### src/rtl/mc_controller.sv
// Multi-cycle MIPS control FSM: FETCH/DECODE/EXEC/MEM/WB with memory wait states.
// Optional perf counters behind `define MC_PERF_CNT_EN (outputs read 0 otherwise).
module mc_controller #(
  parameter int OP_W = 6,
  parameter int ST_W = 3
) (
  input  logic            clk,
  input  logic            reset,
  input  logic [OP_W-1:0] opcode,
  input  logic [OP_W-1:0] funct,
  input  logic            alu_zero,
  input  logic            mem_ready,
  output logic            pc_we,
  output logic            ir_we,
  output logic            rf_we,
  output logic            dm_we,
  output logic [2:0]      alu_op,
  output logic            alu_src_b,
  output logic [1:0]      ext_op,
  output logic [1:0]      reg_dst,
  output logic [1:0]      wd_sel,
  output logic [1:0]      npc_sel,
  output logic [ST_W-1:0] state,
  output logic            instr_done,
  output logic [31:0]     cycle_cnt,
  output logic [31:0]     instr_cnt
);

  typedef enum logic [ST_W-1:0] {
    S_FETCH  = ST_W'(0),
    S_DECODE = ST_W'(1),
    S_EXEC   = ST_W'(2),
    S_MEM    = ST_W'(3),
    S_WB     = ST_W'(4)
  } state_t;

  typedef enum logic [3:0] {
    C_NOP, C_ADDU, C_SUBU, C_ORI, C_LUI,
    C_LW, C_SW, C_BEQ, C_J, C_JAL, C_JR
  } cls_t;

  localparam logic [OP_W-1:0] OP_R   = OP_W'('h00);
  localparam logic [OP_W-1:0] OP_ORI = OP_W'('h0D);
  localparam logic [OP_W-1:0] OP_LUI = OP_W'('h0F);
  localparam logic [OP_W-1:0] OP_LW  = OP_W'('h23);
  localparam logic [OP_W-1:0] OP_SW  = OP_W'('h2B);
  localparam logic [OP_W-1:0] OP_BEQ = OP_W'('h04);
  localparam logic [OP_W-1:0] OP_J   = OP_W'('h02);
  localparam logic [OP_W-1:0] OP_JAL = OP_W'('h03);
  localparam logic [OP_W-1:0] F_ADDU = OP_W'('h21);
  localparam logic [OP_W-1:0] F_SUBU = OP_W'('h23);
  localparam logic [OP_W-1:0] F_JR   = OP_W'('h08);

  state_t state_q, state_d;
  cls_t   cls_q, cls_d, cls_dec;

  logic       pc_c, ir_c, rf_c, dm_c, done_c, srcb_c;
  logic [2:0] aop_c;
  logic [1:0] ext_c, rdst_c, wd_c, npc_c;

  always_comb begin
    cls_dec = C_NOP;
    case (opcode)
      OP_R: begin
        case (funct)
          F_ADDU:  cls_dec = C_ADDU;
          F_SUBU:  cls_dec = C_SUBU;
          F_JR:    cls_dec = C_JR;
          default: cls_dec = C_NOP;
        endcase
      end
      OP_ORI:  cls_dec = C_ORI;
      OP_LUI:  cls_dec = C_LUI;
      OP_LW:   cls_dec = C_LW;
      OP_SW:   cls_dec = C_SW;
      OP_BEQ:  cls_dec = C_BEQ;
      OP_J:    cls_dec = C_J;
      OP_JAL:  cls_dec = C_JAL;
      default: cls_dec = C_NOP;
    endcase
  end

  assign cls_d = (state_q == S_DECODE) ? cls_dec : cls_q;

  always_ff @(posedge clk or negedge reset) begin
    if (!reset) begin
      state_q <= S_FETCH;
      cls_q   <= C_NOP;
    end else begin
      state_q <= state_d;
      cls_q   <= cls_d;
    end
  end

  always_comb begin
    state_d = S_FETCH;
    pc_c    = 1'b0;
    ir_c    = 1'b0;
    rf_c    = 1'b0;
    dm_c    = 1'b0;
    done_c  = 1'b0;
    aop_c   = 3'd0;
    srcb_c  = 1'b0;
    ext_c   = 2'd0;
    rdst_c  = 2'd0;
    wd_c    = 2'd0;
    npc_c   = 2'd0;
    // ALU/EXT selects stay stable from EXEC through MEM and WB
    if (state_q == S_EXEC || state_q == S_MEM || state_q == S_WB) begin
      case (cls_q)
        C_SUBU, C_BEQ: aop_c = 3'd1;
        C_ORI: begin
          aop_c  = 3'd2;
          srcb_c = 1'b1;
        end
        C_LUI: begin
          aop_c  = 3'd3;
          srcb_c = 1'b1;
        end
        C_LW, C_SW: begin
          srcb_c = 1'b1;
          ext_c  = 2'd1;
        end
        default: aop_c = 3'd0;
      endcase
    end
    case (state_q)
      S_FETCH: begin
        pc_c    = mem_ready;
        ir_c    = mem_ready;
        state_d = mem_ready ? S_DECODE : S_FETCH;
      end
      S_DECODE: begin
        done_c  = (cls_dec == C_NOP);
        state_d = (cls_dec == C_NOP) ? S_FETCH : S_EXEC;
      end
      S_EXEC: begin
        case (cls_q)
          C_ADDU, C_SUBU, C_ORI, C_LUI: state_d = S_WB;
          C_LW, C_SW: state_d = S_MEM;
          C_BEQ: begin
            npc_c  = 2'd1;
            pc_c   = alu_zero;
            done_c = 1'b1;
          end
          C_J, C_JAL: begin
            npc_c  = 2'd2;
            pc_c   = 1'b1;
            done_c = 1'b1;
            if (cls_q == C_JAL) begin
              rf_c   = 1'b1;
              rdst_c = 2'd2;
              wd_c   = 2'd2;
            end
          end
          C_JR: begin
            npc_c  = 2'd3;
            pc_c   = 1'b1;
            done_c = 1'b1;
          end
          default: state_d = S_FETCH;
        endcase
      end
      S_MEM: begin
        if (cls_q == C_SW) begin
          dm_c    = 1'b1;
          done_c  = mem_ready;
          state_d = mem_ready ? S_FETCH : S_MEM;
        end else if (cls_q == C_LW) begin
          state_d = mem_ready ? S_WB : S_MEM;
        end
      end
      S_WB: begin
        rf_c   = 1'b1;
        done_c = 1'b1;
        rdst_c = (cls_q == C_ADDU || cls_q == C_SUBU) ? 2'd1 : 2'd0;
        wd_c   = (cls_q == C_LW) ? 2'd1 : 2'd0;
      end
      default: state_d = S_FETCH;
    endcase
  end

  // Reset overrides every strobe and select combinationally
  always_comb begin
    pc_we      = reset & pc_c;
    ir_we      = reset & ir_c;
    rf_we      = reset & rf_c;
    dm_we      = reset & dm_c;
    instr_done = reset & done_c;
    alu_op     = reset ? aop_c  : 3'd0;
    alu_src_b  = reset & srcb_c;
    ext_op     = reset ? ext_c  : 2'd0;
    reg_dst    = reset ? rdst_c : 2'd0;
    wd_sel     = reset ? wd_c   : 2'd0;
    npc_sel    = reset ? npc_c  : 2'd0;
  end

  assign state = state_q;

`ifdef MC_PERF_CNT_EN
  logic [31:0] cyc_q, ins_q;

  always_ff @(posedge clk or negedge reset) begin
    if (!reset) begin
      cyc_q <= '0;
      ins_q <= '0;
    end else begin
      cyc_q <= cyc_q + 32'd1;
      if (instr_done) ins_q <= ins_q + 32'd1;
    end
  end

  assign cycle_cnt = cyc_q;
  assign instr_cnt = ins_q;
`else
  assign cycle_cnt = 32'd0;
  assign instr_cnt = 32'd0;
`endif

endmodule

### config.mk
export PLATFORM = ihp-sg13g2
export DESIGN_NAME = mc_controller
export DESIGN_NICKNAME = d
export VERILOG_FILES = /design/src/rtl/mc_controller.sv
export SDC_FILE = /design/constraint.sdc
export NUM_CORES = 1
export LEC_CHECK = 0
export CORE_MARGIN = 20
export CORE_UTILIZATION = 45
export CTS_CLUSTER_SIZE = 7
export DETAILED_ROUTE_END_ITERATION = 10
export DONT_BUFFER_PORTS = 1
export GPL_TIMING_DRIVEN = 0
export HOLD_SLACK_MARGIN = 0.06
export PLACE_DENSITY_LB_ADDON = 0.3
export SLEW_MARGIN = 20
export SYNTH_ARGS = -nofsm -noshare
export SYNTH_HDL_FRONTEND = slang
export SYNTH_SLANG_ARGS = --single-unit
export TNS_END_PERCENT = 50
### constraint.sdc
create_clock -name clk -period 1.3 [get_ports clk]
set_clock_uncertainty 0.05 [all_clocks]
set_input_delay 0.065 -clock clk [delete_from_list [all_inputs] [get_ports clk]]
set_output_delay 0.065 -clock clk [all_outputs]
set_load 0.05 [all_outputs]
==> impl_metrics.toml, run 1 <==
[routing]
drtPass1Iterations = 4
totalWireLength_mm = 5.342
final_antenna_net_count = 0
route.detailed.drc = 0
vias = 1129
avgViaCountPerCell = 4.213
drtIter0Drc = 46
post_drt_wl_per_cell_um = 19.93

[placed_design]
dp_hpwl_mm = 4.486
place_ws_ns = -0.2124
routabilityCongestion = 0.5791
io_buffers = 0
dp.cells = 253

[power]
ir_drop_mv = 4.299
total_leakage_power_uw = 0.08245
power.density_mw_per_mm2 = 310.5

[cells_and_area]
final_util_pct = 68.47
finalNetCount = 285
stdcell_count = 268
mostFrequentLayoutCell = "buf_1"
final_cell_mix = "72 x buf_1, 66 x tielo, 16 x nor2_1"
area_delta_synth_final_pct = 42.01
antenna_cells = 0
drive_gt1_share_pct = 11.94
n_fill_cell = 236

[floorplanning]
fp.dieH_um = 104.3
num_tap_cells = 0
io_pins = 100
die_x_um = 104.3
die_area_mm2 = 0.01088
core_area_mm2 = 0.003861
rows = 16
initial_core_util_pct = 48.21

[critical_path]
reg2reg_slack_ns = 0.28
critPathRequiredTime_ns = 1.19
start_kind = "flop"
crit_type = "flop to output pin"
cp.arrival_ns = 1.26
crit_fanout = 6
critPathCaptureType = "output pin"

[grt]
grt_pass1_wl_mm = 7.632
overflow = 0
antenna_found_initial = 0
gr-usage-metal3_pct = 9.913
first_global_vias = 1065
grt.busiest_layer = "Metal2"
track_usage_pct = 6.593
metal2_usage_pct = 17.47
grt_max_degree = 9
metal4_usage_pct = 0

[synthesis]
synthCells = 186
netlist_area_mm2 = 0.001862
synth_seq_cells = 7
ys_types = 28
yosysWarnings = 1
synth_seq_area_share_pct = 18.42
syn_area_per_cell_um2 = 10.01

[clock_network]
clk_latency_ns = 0.15
cts_htree_levels = 1
root_buffer = "buf_2"
cts.sinks = 7
cts_buffers = 3
clockBufferDepth = 2
clk_transition_reported_paths_ns = 0.04
cts_tree = "done"

[timing]
setup_ws_ns = -0.07020
period_share_pct = 105.4
holdWs_ns = 0.06127
hold_viol = 0
max_slew_margin_pct = 78.72
maxSlewViolCount = 0
fanout_violations = 0
setup_viol = 6
finalCriticalPeriod_ns = 1.370
max_freq_mhz = 729.8
rsz0062_at_grt = "true"
worst_pin_slew_ns = 0.5335

[flow_run]
drv_cap = 0

[hold_path]
min_path_type = "input port to flop"

[run_status]
violations = "setup timing"
outcome = "finished with violations"
[report_power, final]
part	switching (µW)	total [µW]	internal (µW)
Sequential	25.6	340	314
Clock	44.5	92.3	47.7
Combinational	293	388	95.4
Total	363	821	457
[path summary, 6_finish.rpt]
kind,from,end,depth (start not counted)
worst max-delay path,state[2]$_DFF_PN0_,rf_we,4
max in group asynchronous,reset,state[0]$_DFF_PN0_,1
worst min register to register,cls_q[3]$_DFFE_PN0P_,cls_q[3]$_DFFE_PN0P_,2
worst min-delay path,funct[1],cls_q[0]$_DFFE_PN0P_,3
min in group asynchronous,reset,cls_q[1]$_DFFE_PN0P_,1
worst max register to register,cls_q[2]$_DFFE_PN0P_,state[0]$_DFF_PN0_,7
[cell type report]
class / count / area [µm²] / area share [%]
multi-input cells: 100 / 1041 / 39.40
plain buffers: 68 / 511.7 / 19.35
tie cells: 66 / 479.0 / 18.12
flip-flops and latches: 7 / 348.4 / 13.18
repair buffers: 14 / 181.4 / 6.863
inverters: 9 / 48.99 / 1.853
clock buffers: 3 / 27.22 / 1.030
clock inverters: 1 / 5.443 / 0.2059
[layer usage]
layer | routed length, µm | vias up
Metal2 | 2984 | 471
Metal4 | 55 | 0
Metal5 | 0 | -
Metal1 | - | 643
Metal3 | 2302 | 15
[worst max-delay path: stages, from the launching register on]
cell and delay [ns]:
dfrbpq_2 0.28, nor2_2 0.10, nand3_1 0.12, or2_1 0.17, o21ai_1 0.44
[cell usage after synthesis (all sizes together)]
| cell type | number | area (µm²) |
|---|---|---|
| buf | 69 | 504.4 |
| nor2 | 19 | 137.9 |
| a21oi | 11 | 99.79 |
| o21ai | 10 | 90.72 |
| inv | 9 | 48.99 |
| nand2 | 9 | 65.32 |
| nor3 | 8 | 87.09 |
| dfrbpq | 7 | 342.9 |
| nand3 | 7 | 63.50 |
| nor2b | 7 | 67.13 |
| nand2b | 5 | 45.36 |
| and2 | 4 | 36.29 |
| or2 | 4 | 36.29 |
| mux2 | 3 | 54.43 |
| nor4 | 3 | 43.55 |
| nand4 | 2 | 21.77 |
| xor2 | 2 | 29.03 |
| a221oi | 1 | 14.52 |
| a22oi | 1 | 10.85 |
| and3 | 1 | 12.70 |
| and4 | 1 | 14.52 |
| nand3b | 1 | 12.70 |
| tielo | 1 | 7.258 |
| xnor2 | 1 | 14.52 |
[per-stage QoR]
step	total power, µW	setup TNS (ns)	instance area [µm²]
final	820.7	-0.1515	2644
after global routing	858.2	-0.7852	2644
after CTS	803.0	-0.2018	2635
after detailed placement	683.1	-1.224	2362
after global placement	679.8	-1.103	2348
after floorplan	660.9	-0.07760	2348
[logic make-up after synthesis]
family | count (synthesis) | synth area share (%)
buf+inv | 78 | 29.73
simple gates | 71 | 34.60
compound gates | 23 | 11.60
flops | 7 | 18.42
xor+xnor | 3 | 2.339
mux | 3 | 2.924
other cells | 1 | 0.3899
[what timing repair did]
item / 4_1_cts / 5_1_grt
resized for setup: 26 / 3
pin swaps: 8 / 9
hold buffers: 5 / 0
endpoints found under the setup margin: 14 / 10
cloned: 0 / 0
setup buffers: 7 / 3
hold endpoints to repair: 11 / 0
[sequential cells by signal, indices dropped and copies added (netlist names)]
signal and flops:
cls_q 4, state 3
No activity file was read; power rests on OpenSTA's default activity.
==> run 2: changes to the inputs <==
Settings changed: ABC_AREA from default to 1, RECOVER_POWER from default to 100.
==> run 2 against run 1 <==
  * The run still ends with setup timing unresolved
  * Cell count up 6.3%
  * Combinational power up 8.0%
  * Critical path type unchanged
  * First-iteration DRC count down 24%
  * Fmax up 2.5%
==> impl_metrics.toml, run 2 <==
[synthesis]
synth_seq_area_share_pct = 17.83
synthCells = 207
synthTopCellsByCount = "67 x buf_1, 26 x nand2_1, 24 x nor2_1, 16 x inv_1, 12 x nand3_1"
synthFlopType = "dfrbpq_1"
netlist_area_mm2 = 0.001923
syn_area_per_cell_um2 = 9.291
ys_types = 22
yosysTopAreaCell = "buf_1"
yosys.area.top_type_share_pct = 25.28
yosysWarnings = 1
ys_top_cells_by_area = "buf_1 25%, dfrbpq_1 18%, nand2_1 9.8%"
synth_seq_cells = 7
yosysMostFrequentCell = "buf_1"

[critical_path]
start_kind = "flop"
critPathCaptureType = "output pin"
cpMaxStageDelayCell = "a21oi_1"
cpPeakStageDelay_ns = 0.39
critPathRequiredTime_ns = 1.19
crit_buf_inv = 2
crit_chain = "inv_4, nor3_1, inv_1, a21o_1, a21oi_1"
crit_fanout = 4
cp.arrival_ns = 1.22
critical_path.top_delay_family = "compound AO/OA/AOI/OAI gates"
crit_type = "flop to output pin"
reg2reg_slack_ns = 0.40

[power]
power.density_mw_per_mm2 = 337.2
total_leakage_power_uw = 0.08616
p_sw_share_pct = 45.05
ir_drop_mv = 2.471
p_sw_uw = 396.9
combPwrFrac_pct = 47.5
pwr-share-clk_pct = 10.1
pwr-share-seq_pct = 42.4
intPower_uw = 484.1
power_uw = 881.1

[clock_network]
cts_htree_levels = 1
root_buffer = "buf_2"
cts_tree = "done"
cts_buffers = 3
clk_latency_ns = 0.14
cts.sinks = 7
clockBufferDepth = 2
clk_transition_reported_paths_ns = 0.04

[routing]
avgViaCountPerCell = 3.870
drtPass1Iterations = 4
route.detailed.drc = 0
metal4_wirelength_um = 4
totalWireLength_mm = 4.981
vias = 1103
final_antenna_net_count = 0
post_drt_wl_per_cell_um = 17.48
drtIter0Drc = 35
routed.top_layer = "Metal4"
wl_metal2_mm = 2.816
dr_wl_metal3_mm = 2.160

[cells_and_area]
seqCellArea_um2 = 352.0
final_cell_mix = "72 x buf_1, 66 x tielo, 23 x nand2_1"
drive_gt1_share_pct = 14.74
area_delta_synth_final_pct = 35.85
n_fill_cell = 249
mostFrequentLayoutCell = "buf_1"
regMostFlops = "cls_q"
multi_input_area_mm2 = 0.001011
largest_reg_flops = 4
antenna_cells = 0
finalNetCount = 302

[floorplanning]
die_area_mm2 = 0.01110
fp.dieH_um = 105.4
initial_core_util_pct = 49.07
num_tap_cells = 0
die_x_um = 105.4
core_area_mm2 = 0.003919
io_pins = 100
rows = 16

[timing]
max_slew_margin_pct = 78.32
holdWs_ns = 0.07034
fanout_violations = 0
finalCriticalPeriod_ns = 1.337
setup_ws_ns = -0.03687
max_freq_mhz = 748.0
hold_viol = 0
rsz0062_at_grt = "true"
setup_viol = 4
worst_pin_slew_ns = 0.5436
period_share_pct = 102.8
maxSlewViolCount = 0

[flow_run]
drv_cap = 0

[hold_path]
min_path_type = "input port to flop"

[grt]
grt_max_degree = 9
antenna_found_initial = 0
first_global_vias = 1161
grt_pass1_wl_mm = 7.387
overflow = 0
track_usage_pct = 6.117

[placed_design]
dp_hpwl_mm = 4.501
place_ws_ns = -0.2148
routabilityCongestion = 0.5625
io_buffers = 0

[run_status]
outcome = "finished with violations"
violations = "setup timing"
## run 2: cell types whose count changed after synthesis, moves of 3 or more
| cell | change |
|---|---|
| nand2_1 | +17 |
| and2_1 | -3 |
| nand2_2 | +3 |
| inv_2 | +6 |
| inv_1 | +7 |
| nand3_1 | +5 |
| nor2_1 | +5 |
| or2_1 | -4 |
| nor2_2 | +4 |
| nand2b_1 | -3 |
| mux2_1 | -3 |
## run 2: metrics by stage
step	setup TNS [ns]	cells	area [µm²]	utilization [%]
finish	-0.1103	285	2613	66.67
floorplan	-0.03943	272	2399	-
global placement	-0.7546	272	2399	61.20
detailed placement	-0.8085	273	2406	61.39
CTS	-0.1254	284	2566	65.46
global route	-0.7146	285	2613	66.67
## run 2: area by class of cell
| class | instances | share of cell area (%) |
|---|---|---|
| inverters | 22 | 5.208 |
| clock inverters | 1 | 0.2083 |
| tie cells | 66 | 18.33 |
| flip-flops and latches | 7 | 13.47 |
| clock buffers | 3 | 1.042 |
| repair buffers | 9 | 3.819 |
| plain buffers | 67 | 19.24 |
| multi-input cells | 110 | 38.68 |
## run 2: worst register-to-register path: stages, from the launching register on
cell      delay, ns
dfrbpq_2       0.27
inv_4          0.05
nand2_2        0.07
nor2_2         0.09
buf_1          0.10
buf_1          0.07
o21ai_1        0.05
nand2_1        0.04
## run 2: path summary, 6_finish.rpt
kind / startpoint / to / cells after the start
min in group asynchronous: reset / state[0]$_DFF_PN0_ / 1
max in group asynchronous: reset / cls_q[3]$_DFFE_PN0P_ / 1
hold reg to reg: cls_q[3]$_DFFE_PN0P_ / cls_q[3]$_DFFE_PN0P_ / 2
hold / removal: mem_ready / state[1]$_DFF_PN0_ / 3
setup / recovery: state[2]$_DFF_PN0_ / alu_src_b / 5
setup reg to reg: state[2]$_DFF_PN0_ / state[2]$_DFF_PN0_ / 7
## run 2: cells by family (layout without fill, tap and decap cells)
family,Yosys count,in the layout,synth area share (%)
flops,7,7,17.83
simple gates,91,91,40.38
buf+inv,89,102,32.08
other cells,1,66,0.3774
compound gates,19,19,9.340
## run 2: power by group through the flow
stage | combinational, µW | sequential (µW) | clock [µW]
floorplan | 351 | 363 | 0
global placement | 371 | 367 | 0
detailed placement | 372 | 369 | 0
CTS | 389 | 368 | 90.3
global route | 450 | 379 | 105
finish | 419 | 374 | 88.6
## run 2: what timing repair did
action,CTS,global route
setup endpoints to repair,13,11
hold buffers,2,0
gates resized for setup,14,11
gates cloned,0,0
pin swaps,5,7
endpoints found under the hold margin,9,0
setup buffers,5,1
## run 2: routing by layer
metal	global-route usage (%)	vias up
Metal1	-	673
Metal4	0	0
Metal2	15.67	428
Metal3	9.595	2
Metal5	0	-
